==> src/rtl/reg_file_pkg.sv <==
// Shared constants and dump FSM state type for the RiSC-16 register file.
//   WORD_LEN     : architectural register width
//   NUM_REGS     : number of architectural registers (power of 2)
//   REG_ADDR_LEN : register index width, log2(NUM_REGS)
//   dump_state_t : debug-dump FSM states
package reg_file_pkg;

  localparam int WORD_LEN     = 16;
  localparam int NUM_REGS     = 8;
  localparam int REG_ADDR_LEN = 3;

  typedef enum logic [1:0] {
    DUMP_IDLE = 2'd0,
    DUMP_SEND = 2'd1,
    DUMP_DONE = 2'd2
  } dump_state_t;

endpackage

==> src/rtl/reg_file_dump_ctrl.sv <==
// Debug-dump controller: walks the register index from 0 to NUM_REGS-1,
// presenting one beat per index over a valid/ready handshake.
// Ports:
//   clk, rst    : clock, asynchronous active-high reset
//   dump_start  : one-cycle request to begin a dump (ignored unless idle)
//   dump_ready  : consumer accepts the current beat when valid && ready
//   dump_busy   : high from the cycle after dump_start until back in idle
//   dump_valid  : current beat is valid
//   dump_idx    : index of current beat; also the storage read address
module reg_dump_ctrl
  import reg_file_pkg::*;
#(
  parameter int NUM_REGS = reg_file_pkg::NUM_REGS,
  parameter int ADDR_LEN = reg_file_pkg::REG_ADDR_LEN
) (
  input  logic                clk,
  input  logic                rst,
  input  logic                dump_start,
  input  logic                dump_ready,
  output logic                dump_busy,
  output logic                dump_valid,
  output logic [ADDR_LEN-1:0] dump_idx
);

  localparam logic [ADDR_LEN-1:0] LAST_IDX = ADDR_LEN'(NUM_REGS - 1);

  dump_state_t         state, state_next;
  logic [ADDR_LEN-1:0] idx, idx_next;

  always_ff @(posedge clk or posedge rst) begin
    if (rst) begin
      state <= DUMP_IDLE;
      idx   <= '0;
    end else begin
      state <= state_next;
      idx   <= idx_next;
    end
  end

  always_comb begin
    state_next = state;
    idx_next   = idx;
    case (state)
      DUMP_IDLE: begin
        if (dump_start) begin
          state_next = DUMP_SEND;
          idx_next   = '0;
        end
      end
      DUMP_SEND: begin
        if (dump_ready) begin
          if (idx == LAST_IDX) state_next = DUMP_DONE;
          else                 idx_next   = idx + ADDR_LEN'(1);
        end
      end
      DUMP_DONE: state_next = DUMP_IDLE;
      default:   state_next = DUMP_IDLE;
    endcase
  end

  always_comb begin
    dump_busy  = (state != DUMP_IDLE);
    dump_valid = (state == DUMP_SEND);
    // Index is only exposed during a beat so idle/done outputs read as zero.
    dump_idx   = dump_valid ? idx : '0;
  end

endmodule

==> src/rtl/reg_file.sv <==
// RiSC-16 architectural register file: one write port, two combinational
// read ports, and a serial debug-dump port. r0 always reads as zero.
// Ports:
//   clk, rst               : clock, asynchronous active-high reset
//   wr_en/wr_addr/wr_data  : write-back port (WB tgt value)
//   rd_addr_a / rd_data_a  : read port A (combinational)
//   rd_addr_b / rd_data_b  : read port B (combinational)
//   dump_start             : request to stream every register
//   dump_busy/dump_valid   : dump status / beat valid
//   dump_ready             : consumer handshake
//   dump_idx/dump_data     : current beat index and value
module reg_file
  import reg_file_pkg::*;
#(
  parameter int WORD_LEN = reg_file_pkg::WORD_LEN,
  parameter int NUM_REGS = reg_file_pkg::NUM_REGS,
  parameter int ADDR_LEN = reg_file_pkg::REG_ADDR_LEN,
  parameter int BYPASS   = 1
) (
  input  logic                clk,
  input  logic                rst,
  input  logic                wr_en,
  input  logic [ADDR_LEN-1:0] wr_addr,
  input  logic [WORD_LEN-1:0] wr_data,
  input  logic [ADDR_LEN-1:0] rd_addr_a,
  output logic [WORD_LEN-1:0] rd_data_a,
  input  logic [ADDR_LEN-1:0] rd_addr_b,
  output logic [WORD_LEN-1:0] rd_data_b,
  input  logic                dump_start,
  output logic                dump_busy,
  output logic                dump_valid,
  input  logic                dump_ready,
  output logic [ADDR_LEN-1:0] dump_idx,
  output logic [WORD_LEN-1:0] dump_data
);

  logic [WORD_LEN-1:0] regs [NUM_REGS];

  // Read ports: 0 = A, 1 = B, 2 = dump engine.
  logic [ADDR_LEN-1:0] raddr [3];
  logic [WORD_LEN-1:0] rdata [3];

  always_ff @(posedge clk or posedge rst) begin
    if (rst) begin
      regs <= '{default: '0};
    end else if (wr_en && (wr_addr != '0)) begin
      regs[wr_addr] <= wr_data;
    end
  end

  always_comb begin
    for (int unsigned p = 0; p < 3; p++) begin
      rdata[p] = '0;
      if (raddr[p] != '0) begin
        if ((BYPASS != 0) && wr_en && (wr_addr == raddr[p])) rdata[p] = wr_data;
        else                                                   rdata[p] = regs[raddr[p]];
      end
    end
  end

  reg_dump_ctrl #(
    .NUM_REGS (NUM_REGS),
    .ADDR_LEN (ADDR_LEN)
  ) u_dump_ctrl (
    .clk        (clk),
    .rst        (rst),
    .dump_start (dump_start),
    .dump_ready (dump_ready),
    .dump_busy  (dump_busy),
    .dump_valid (dump_valid),
    .dump_idx   (dump_idx)
  );

  assign raddr[0]  = rd_addr_a;
  assign raddr[1]  = rd_addr_b;
  assign raddr[2]  = dump_idx;
  assign rd_data_a = rdata[0];
  assign rd_data_b = rdata[1];
  // Beat data follows live storage (and bypass) until accepted.
  assign dump_data = dump_valid ? rdata[2] : '0;

endmodule

==> config.mk <==
export PLATFORM = asap7
export DESIGN_NAME = reg_file
export DESIGN_NICKNAME = d
export VERILOG_FILES = /design/src/rtl/reg_file_pkg.sv /design/src/rtl/reg_file_dump_ctrl.sv /design/src/rtl/reg_file.sv
export SDC_FILE = /design/constraint.sdc
export NUM_CORES = 1
export LEC_CHECK = 0
export BUFFER_PORTS_ARGS = -buffer_cell BUFx4_ASAP7_75t_R
export CAP_MARGIN = 25
export CORE_UTILIZATION = 34
export CORNER = TC
export CTS_CLUSTER_DIAMETER = 25
export DETAILED_ROUTE_END_ITERATION = 8
export RECOVER_POWER = 100
export SYNTH_ARGS = -nofsm -noshare
export SYNTH_HDL_FRONTEND = slang
export SYNTH_SLANG_ARGS = --single-unit
==> constraint.sdc <==
# times in ps, capacitances in fF
create_clock -name clk -period 425 [get_ports clk]
set_clock_uncertainty 5 [all_clocks]
set_input_delay 63.75 -clock clk [delete_from_list [all_inputs] [get_ports clk]]
set_output_delay 63.75 -clock clk [all_outputs]
set_load 0.5 [all_outputs]
==> impl_metrics.csv, run 1 <==
group,metric,value,unit
global_route,grt_pass1_wl,6.23,mm
timing,maxSlewHeadroom,-62.1,%
setup_path,slowest_stage,"DFFASRHQNx1",
floorplan,core.rowCount,73,
setup_path,cp-start-kind,"flip-flop",
setup_path,crit_type,"reg -> out",
clock_network,htree_levels,4,
pwr,netSwitchingFraction,35.3,%
logic_synthesis,synth_flop_cell,"DFFASRHQNx1",
pwr,p_sw,0.000703,W
pwr,power.internal,0.00129,W
timing,clock.fmax,2.21,GHz
worst_hold_path,hp-class,"in -> reg",
cells_and_area,layout.nets,1369,
detailed_routing,wirelength,4.33,mm
detailed_routing,drt_iter0_drc,297,
worst_hold_path,worstHoldStart,"dump_start",
setup_path,end_kind,"output pin",
cells_and_area,drive_above_1_share,46.6,%
setup_path,required,356,ps
run,drv_cap,1,
clock_network,cts_tree,"done",
clock_network,cts_root_buf,"BUFx4",
setup_path,r2r-start,"u_dump_ctrl.state[0]$_DFFE_PP0P_",
floorplan,ios,83,
timing,slew_viol_final,56,
timing,worst_pin_slew,519,ps
logic_synthesis,syn_area,136,um2
floorplan,die_w,22.0,um
clock_network,cts.path.max_buffers,2,
detailed_routing,drc_errors,0,
detailed_routing,m3_length,1.94,mm
floorplan,design.die.area,485,um2
floorplan,coreArea,394,um2
pwr,ir_worst_vdd,3.79,mV
logic_synthesis,synth_warnings,1,
cells_and_area,area_growth,19.8,%
logic_synthesis,synth_largest_area_cell,"DFFASRHQNx1",
setup_path,crit_chain,"INVx4, BUFx6f, OA211x2, OA22x2, OA211x2, OAI21x1, OA211x2, BUFx6f",
timing,setup_viol,18,
detailed_routing,wl_m2,1.62,mm
setup_path,cpPeakStageDelay,75,ps
setup_path,crit_path_frequent_cell,"OA211x2",
placement,hpwl,2.85,mm
status,violations,"capacitance limit, slew limit, setup timing",
pwr,p_comb_share,57.7,%
detailed_routing,firstDrtPassIters,7,
detailed_routing,vias,12100,
floorplan,die_height,22.0,um
timing,min_period,452,ps
detailed_routing,antenna_left,0,
detailed_routing,routedWlPerCell,2.89,um
logic_synthesis,synth_area_leaders,"DFFASRHQNx1 33%, NAND2x1 13%, OA211x2 11%",
pwr,power_density,12200,mW/mm2
timing,rsz0062_at_grt,"yes",
clock_network,numCtsBuffers,17,
logic_synthesis,ys_types,34,
logic_synthesis,syn_area_per_cell,0.123,um2
pwr,p_leak,127,nW
pwr,pwr-share-seq,23.8,%
setup_path,crit_fanout,6,
timing,final.setup.worst_slack,-26.7,ps
floorplan,initial_utilization,34.7,%
logic_synthesis,synth_top_area_share,32.5,%
detailed_routing,routed_via_density,8.08,
logic_synthesis,synthCells,1113,
cells_and_area,diodes,0,
detailed_routing,m4RoutedLength,673,um
timing,hold_violations,0,
timing,period_share,106,%
pwr,p_clk_share,18.5,%
placement,pre_cts_ws,28.0,ps
logic_synthesis,synthTopCellsByCount,"203 x NAND2x1, 134 x OA211x2, 133 x OA21x2, 117 x DFFASRHQNx1, 111 x INVx1",
clock_network,cts_sinks,117,
logic_synthesis,ys_seq_area_share,32.5,%
status,status,"complete, but fails checks",
placement,portBuffers,82,
global_route,grt_start_max_net_pins,56,
clock_network,insertion_delay,87,ps
setup_path,crit_start,"u_dump_ctrl.state[0]$_DFFE_PP0P_",
global_route,grt_pass1_vias,10200,
logic_synthesis,ys_ff_latch,117,
clock_network,clk_pin_slew_worst_paths,15,ps
logic_synthesis,yosysMostFrequentCell,"NAND2x1",
global_route,grt_util_all_layers,10.6,%
global_route,grt_remaining_overflow,0,
cells_and_area,final_core_util,41.5,%
setup_path,cp.arrival,383,ps
logic_synthesis,async_flop_share,100,%
placement,place.gp.congestion,0.598,
[worst paths after layout]
kind / endpoint / slack, ps / cells after the start
worst max register to register: u_dump_ctrl.idx[2]$_DFFE_PP0P_ / 168 / 7
worst max-delay path: dump_data[7] / -27 / 8
worst min-delay path: u_dump_ctrl.idx[2]$_DFFE_PP0P_ / 8 / 3
max in group asynchronous: regs[62]$_DFFE_PP0P_ / 79 / 3
min in group asynchronous: regs[32]$_DFFE_PP0P_ / 110 / 2
worst min register to register: regs[27]$_DFFE_PP0P_ / 69 / 2
[placed cells by master (no fill, tap or decap), drive strengths merged]
master     synthesis  layout
NAND2            203     203
INV              113     119
OA211            134     135
AOI21              2       2
OR4                4       4
AND2              74      74
NOR3               2       2
OAI21             10      10
OA21             133     133
AO21              99      99
BUF              111     227
AO221             11      11
XNOR2              2       2
TIEHI              1     117
OA31               1       1
AND3               3       3
XOR2               5       5
OA222             24      24
AND4               1       1
OA22               8       8
DFFASRHQN        117     117
AOI211             8       8
OR2                8       8
NOR2               3       3
AO32               3       3
OR3               33      33
[timing repair]
action,4_1_cts,5_1_grt
resized for setup,50,8
hold buffers,1,0
pin swaps,40,32
hold endpoints to repair,1,0
endpoints found under the setup margin,18,35
setup buffers,17,42
gates cloned,5,0
[state kept, by name (all words and copies together) (netlist names)]
name,cells
regs,112
u_dump_ctrl.idx,3
u_dump_ctrl.state,2
[area by class of cell]
class	count	area (um2)
Fill cell	1958	230
Multi-Input combinational cell	772	78.9
Sequential cell	117	44.4
Timing Repair Buffer	201	20.8
Tie cell	117	5.12
Inverter	113	5.02
Clock buffer	26	4.59
Tap cell	146	4.26
Clock inverter	6	0.481
[logic make-up after synthesis]
kind of cell / after synthesis / synth area share [%]
AOI/OAI and AO/OA: 433 / 35.3
and+or+nand+nor: 331 / 21.4
other: 1 / 0.0321
DFF: 117 / 32.5
xor gates and xnor gates: 7 / 0.833
buffers and inverters: 224 / 9.88
[power groups by stage]
stage | Sequential, W | Clock [W] | Combinational (W)
after detailed placement | 0.000489 | 0 | 0.000978
final | 0.000473 | 0.000368 | 0.00115
after global placement | 0.000490 | 0 | 0.000975
after floorplan | 0.000468 | 0 | 0.000739
after CTS | 0.000476 | 0.000370 | 0.00110
after global routing | 0.000477 | 0.000382 | 0.00119
[metrics by stage]
| step | TNS, ps | cells | hold slack (ps) | cell area (um2) | total power, W |
|---|---|---|---|---|---|
| 6_report | -374 | 1498 | 8.49 | 164 | 0.00199 |
| 3_5_place_dp | 0 | 1401 | 68.6 | 152 | 0.00147 |
| 5_1_grt | -607 | 1498 | 3.20 | 164 | 0.00205 |
| 3_3_place_gp | 0 | 1401 | 68.5 | 152 | 0.00146 |
| 2_1_floorplan | 0 | 1229 | 60.4 | 142 | 0.00121 |
| 4_1_cts | -395 | 1456 | 5.03 | 160 | 0.00194 |
[critical path: cells and delay by family (launching register included)]
family / cells / cell delay [ps]
flip-flops: 1 / 75
buffers and inverters: 3 / 57
AO/OA/AOI/OAI: 5 / 161
[layer usage]
metal | vias to the layer above | track usage [%] | part of all wire [%]
M2 | 6725 | 26.6 | 37
M7 | - | 0 | 0
M6 | 0 | 0 | 0
M1 | 4194 | - | -
M3 | 1093 | 19.3 | 45
M4 | 98 | 4.38 | 16
M5 | 0 | 1.94 | 2.1
Power figures use the tool's default switching activity.
==> run 2, diff against run 1 <==
SETUP_SLACK_MARGIN = 10.0   (was not set)
==> run 2 against run 1 <==
Net effect:
- the run still ends with capacitance limit, slew limit, setup timing unresolved
- combinational power is essentially flat
- flip-flop and latch count unchanged
- setup slack got worse by 1.3 ps
- sequential power is 2% lower
- hold slack worse by 0.068 ps
- critical path depth unchanged
- maximum frequency fell by 0.28%
- total power up 1.0%
- cell count increased by 1.4%
- wire length increased by 0.97%
- sequential share of layout area fell by 0.33 points
- highest routed layer is now M6
==> impl_metrics.csv, run 2 (synthesis gave the netlist of run 1 again) <==
group,metric,value,unit
status,status,"complete, but fails checks",
status,violations,"capacitance limit, slew limit, setup timing",
global_route,grt_util_all_layers,10.8,%
pwr,ir_worst_vdd,3.82,mV
setup_path,crit_path_frequent_cell,"OA211x2",
setup_path,reg2reg_depth,7,
cells_and_area,drive_above_1_share,47.4,%
timing,final.setup.worst_slack,-28.0,ps
setup_path,cpPeakStageDelay,76,ps
setup_path,cp-start-kind,"flip-flop",
detailed_routing,vias,12300,
clock_network,cts_root_buf,"BUFx4",
pwr,p_sw,0.000710,W
floorplan,die_w,22.0,um
detailed_routing,drc_errors,0,
cells_and_area,largest-register,"regs",
floorplan,initial_utilization,34.7,%
pwr,power.internal,0.00130,W
worst_hold_path,hp-class,"in -> reg",
cells_and_area,diodes,0,
cells_and_area,top_regs,"regs (112), u_dump_ctrl.idx (3), u_dump_ctrl.state (2)",
detailed_routing,routed_via_density,8.08,
timing,slew_viol_final,56,
detailed_routing,wirelength,4.37,mm
setup_path,ff2ff_setup_slack,168,ps
clock_network,clk_pin_slew_worst_paths,15,ps
timing,min_period,453,ps
detailed_routing,firstDrtPassIters,4,
placement,place.gp.congestion,0.598,
placement,pre_cts_ws,28.0,ps
worst_hold_path,whs_path_depth,3,
cells_and_area,area_growth,21.3,%
setup_path,crit_fanout,6,
clock_network,cts_tree,"done",
floorplan,core.rowCount,73,
global_route,grt_start_max_net_pins,56,
pwr,p_comb_share,58.7,%
clock_network,insertion_delay,86,ps
setup_path,timing.rr.end,"u_dump_ctrl.idx[2]$_DFFE_PP0P_",
timing,rsz0062_at_grt,"yes",
timing,setup_viol,16,
setup_path,end_kind,"output pin",
setup_path,crit_chain,"INVx4, BUFx6f, OA211x2, OA22x2, OA211x2, OAI21x1, OA211x2, BUFx6f",
setup_path,slowest_stage,"DFFASRHQNx1",
timing,clock.fmax,2.21,GHz
floorplan,coreArea,394,um2
worst_hold_path,worstHoldEndpoint,"u_dump_ctrl.idx[2]$_DFFE_PP0P_",
cells_and_area,final_cell_mix,"202 x NAND2x1, 135 x OA211x2, 133 x OA21x2",
floorplan,design.die.area,485,um2
pwr,pwr-share-seq,23.0,%
pwr,power_density,12100,mW/mm2
pwr,p_leak,129,nW
setup_path,crit_type,"reg -> out",
clock_network,htree_levels,4,
timing,holdWs,8.42,ps
pwr,p_clk_share,18.3,%
clock_network,cts_sinks,117,
timing,worst_pin_slew,519,ps
placement,portBuffers,82,
setup_path,cp.arrival,384,ps
cells_and_area,final_core_util,42.0,%
cells_and_area,fill_cells,1989,
detailed_routing,drt_iter0_drc,307,
cells_and_area,mostFrequentLayoutCell,"NAND2x1",
worst_hold_path,worstHoldStart,"dump_start",
setup_path,required,356,ps
setup_path,r2r-start,"u_dump_ctrl.state[0]$_DFFE_PP0P_",
run,drv_cap,1,
clock_network,numCtsBuffers,17,
placement,hpwl,2.85,mm
global_route,grt_pass1_vias,10400,
pwr,netSwitchingFraction,35.3,%
clock_network,cts.path.max_buffers,2,
floorplan,die_height,22.0,um
detailed_routing,antenna_left,0,
timing,period_share,107,%
cells_and_area,largest_reg_flops,112,
global_route,grt_remaining_overflow,0,
global_route,grt_pass1_wl,6.30,mm
detailed_routing,routedWlPerCell,2.88,um
timing,maxSlewHeadroom,-62.3,%
cells_and_area,layout.nets,1390,
timing,hold_violations,0,
floorplan,ios,83,
run 2: worst max-delay path by stage:
stage,startpoint,endpoint,slack (ps),cells past startpoint
floorplan,rst,regs[0]$_DFFE_PP0P_,43,1
global placement,rd_addr_a[0],rd_data_a[14],27,8
detailed placement,rd_addr_a[0],rd_data_a[14],28,8
CTS,u_dump_ctrl.state[0]$_DFFE_PP0P_,dump_data[4],-28,8
global route,u_dump_ctrl.idx[0]$_DFFE_PP0P_,dump_data[2],-40,8
finish,u_dump_ctrl.state[0]$_DFFE_PP0P_,dump_data[7],-28,8
run 2: area by class of cell:
class | count | area (um2) | share of cell area, %
inverter | 113 | 5.02 | 3.03
sequential | 117 | 44.4 | 26.8
timing repair buffer | 222 | 22.9 | 13.8
clock inverter | 6 | 0.481 | 0.291
multi-input combinational | 772 | 78.9 | 47.6
tap | 146 | 4.26 | 2.57
clock buffer | 26 | 4.59 | 2.77
tie | 117 | 5.12 | 3.09
run 2: worst max-delay path, delay by kind of cell (launching register included):
family          cells  cell delay (ps)
compound gates      5              162
buf+inv             3               57
flops               1               76
run 2: through the flow:
step                setup TNS, ps  cell area (um2)  cells  total power (W)
floorplan                       0              142   1229          0.00121
global placement                0              152   1401          0.00146
detailed placement              0              152   1401          0.00147
CTS                          -395              163   1486          0.00197
global route                 -585              166   1519          0.00207
finish                       -367              166   1519          0.00201
run 2: routing by layer:
layer  part of all wire, %  vias up  GRT usage (%)  wire length, um
M3                      45     1118           20.0             1990
M2                      37     6830           26.5             1630
M5                     1.9        4           1.88               81
M1                       -     4236              -                -
M7                       0        -              0                0
M6                    0.11        0              0                5
M4                      15       88           4.39              667
run 2: repair_timing:
action	CTS	global route
setup endpoints to repair	37	38
pin swaps	58	68
gates cloned	5	0
gates resized for setup	53	30
hold endpoints to repair	1	0
hold buffers	1	0
setup buffers	47	33
run 2: power groups by stage:
stage               sequential [W]  clock (W)  combinational, W
floorplan                 0.000468          0          0.000739
global placement          0.000490          0          0.000975
detailed placement        0.000489          0          0.000978
CTS                       0.000465   0.000370           0.00113
global route              0.000467   0.000382           0.00122
finish                    0.000463   0.000368           0.00118
==> run 3, diff against run 2 <==
RECOVER_POWER = not set   (was 100)
==> run 3 against run 2 <==
Net effect:
- the run ends with setup timing unresolved
- core utilization grew 0.20 points
- largest cell class unchanged
- global-route usage is the same
- combinational power is essentially flat
- non-clock buffer count is the same
- die area is the same
- flip-flop and latch count is the same
- clock-buffer cell count is the same
- via count shrank 0.48%
- wire length shrank 0.18%
==> impl_metrics.csv, run 3 (synthesis gave the netlist of run 1 again) <==
group,metric,value,unit
status,status,"complete, but fails checks",
status,violations,"setup timing",
timing,hold_violations,0,
setup_path,crit_chain,"INVx4, BUFx6f, OA211x2, OA22x2, OA211x2, OAI21x1, OA211x2, BUFx6f",
global_route,grt_util_all_layers,10.8,%
pwr,ir_worst_vdd,3.82,mV
cells_and_area,top_regs,"regs (112), u_dump_ctrl.idx (3), u_dump_ctrl.state (2)",
detailed_routing,firstDrtPassIters,6,
global_route,grt_pass1_vias,10400,
worst_hold_path,hp-class,"in -> reg",
cells_and_area,largest_reg_flops,112,
global_route,grt_pass1_wl,6.30,mm
setup_path,required,356,ps
cells_and_area,final_core_util,42.2,%
setup_path,slowest_stage,"DFFASRHQNx1",
setup_path,end_kind,"output pin",
global_route,use_m3,20.0,%
detailed_routing,wirelength,4.36,mm
timing,clock.fmax,2.20,GHz
clock_network,clk_pin_slew_worst_paths,15,ps
clock_network,htree_levels,4,
floorplan,die_height,22.0,um
floorplan,die_w,22.0,um
placement,place.gp.congestion,0.598,
cells_and_area,layout.nets,1390,
clock_network,cts_sinks,117,
timing,final.setup.worst_slack,-29.3,ps
global_route,busiest_layer,"M2",
cells_and_area,drive_above_1_share,47.5,%
cells_and_area,final_cell_mix,"202 x NAND2x1, 135 x OA211x2, 133 x OA21x2",
detailed_routing,antenna_left,0,
floorplan,core.rowCount,73,
clock_network,numCtsBuffers,17,
pwr,p_leak,131,nW
timing,setup_viol,16,
pwr,power_density,12100,mW/mm2
clock_network,cts.path.max_buffers,2,
run,drv_cap,0,
cells_and_area,mostFrequentLayoutCell,"NAND2x1",
timing,slew_viol_final,0,
floorplan,initial_utilization,34.7,%
setup_path,cpPeakStageDelay,76,ps
clock_network,cts_tree,"done",
pwr,finalPower,0.00202,W
cells_and_area,diodes,0,
floorplan,ios,83,
cells_and_area,finalNonFillerCells,1519,
timing,maxSlewHeadroom,33.2,%
setup_path,worst-path-buf-inv,3,
placement,portBuffers,82,
cells_and_area,area_growth,21.9,%
detailed_routing,vias,12200,
timing,worst_pin_slew,214,ps
global_route,grt_start_max_net_pins,56,
detailed_routing,drt_iter0_drc,314,
setup_path,crit_fanout,6,
global_route,use_m4,4.39,%
floorplan,coreArea,394,um2
setup_path,crit_family,"compound AO/OA/AOI/OAI gates",
placement,dp.cells,1401,
setup_path,cp.arrival,386,ps
setup_path,crit_path_frequent_cell,"OA211x2",
detailed_routing,routed_via_density,8.04,
global_route,m2_usage,26.5,%
detailed_routing,routedWlPerCell,2.87,um
floorplan,design.die.area,485,um2
setup_path,cp-start-kind,"flip-flop",
timing,fin_tns_setup,-379,ps
global_route,grt_remaining_overflow,0,
timing,rsz0062_at_grt,"yes",
cells_and_area,largest-register,"regs",
detailed_routing,drc_errors,0,
clock_network,cts_root_buf,"BUFx4",
placement,hpwl,2.85,mm
clock_network,insertion_delay,87,ps
setup_path,crit_type,"reg -> out",
timing,period_share,107,%
timing,min_period,454,ps
## run 3: path summary, 6_finish.rpt
path | startpoint | endpoint | slack [ps] | depth (start not counted)
min | dump_start | u_dump_ctrl.idx[2]$_DFFE_PP0P_ | 9 | 3
min reg2reg | regs[95]$_DFFE_PP0P_ | regs[95]$_DFFE_PP0P_ | 69 | 2
max reg2reg | u_dump_ctrl.state[0]$_DFFE_PP0P_ | u_dump_ctrl.idx[2]$_DFFE_PP0P_ | 173 | 7
max in group asynchronous | rst | regs[73]$_DFFE_PP0P_ | 279 | 3
max | u_dump_ctrl.state[0]$_DFFE_PP0P_ | dump_data[7] | -29 | 8
min in group asynchronous | rst | regs[32]$_DFFE_PP0P_ | 11 | 2
## run 3: routing by layer
| metal | up-vias | routed length (um) |
|---|---|---|
| M7 | - | 0 |
| M1 | 4236 | - |
| M6 | 0 | 5 |
| M4 | 93 | 661 |
| M5 | 3 | 81 |
| M3 | 1070 | 2000 |
| M2 | 6815 | 1620 |
## run 3: tightest hold or removal path, cell delays in order
cell and delay [ps]:
BUFx4 20, AO32x1 22, INVx1 7
## run 3: power breakdown
part	total [W]	leakage [nW]	switching, W	internal, W
Clock	0.000367	7.17	0.000145	0.000222
Combinational	0.00118	102	0.000490	0.000694
Sequential	0.000463	22.4	0.0000745	0.000389
Total	0.00202	131	0.000710	0.00130
## run 3: area by class of cell
| class | instances | area (um2) |
|---|---|---|
| clock buffers | 26 | 4.59 |
| clock inverters | 6 | 0.481 |
| fillers | 1988 | 227 |
| inverters | 113 | 5.04 |
| multi-input cells | 772 | 78.9 |
| flip-flops and latches | 117 | 44.4 |
| well taps | 146 | 4.26 |
| tie cells | 117 | 5.12 |
| repair buffers | 222 | 23.6 |
## run 3: repair_timing
action / CTS / global route
endpoints found under the hold margin: 1 / 0
setup buffers: 47 / 33
pin swaps: 58 / 68
gates resized for setup: 53 / 30
cloned: 5 / 0
setup endpoints to repair: 37 / 38
hold buffers: 1 / 0
## run 3: through the flow
stage               area (um2)  hold slack, ps  worst slack [ps]
floorplan                  142            60.4              42.8
global placement           152            68.5              26.8
detailed placement         152            68.6              28.0
CTS                        163            5.03             -28.2
global route               166            3.20             -40.0
finish                     166            8.59             -29.3
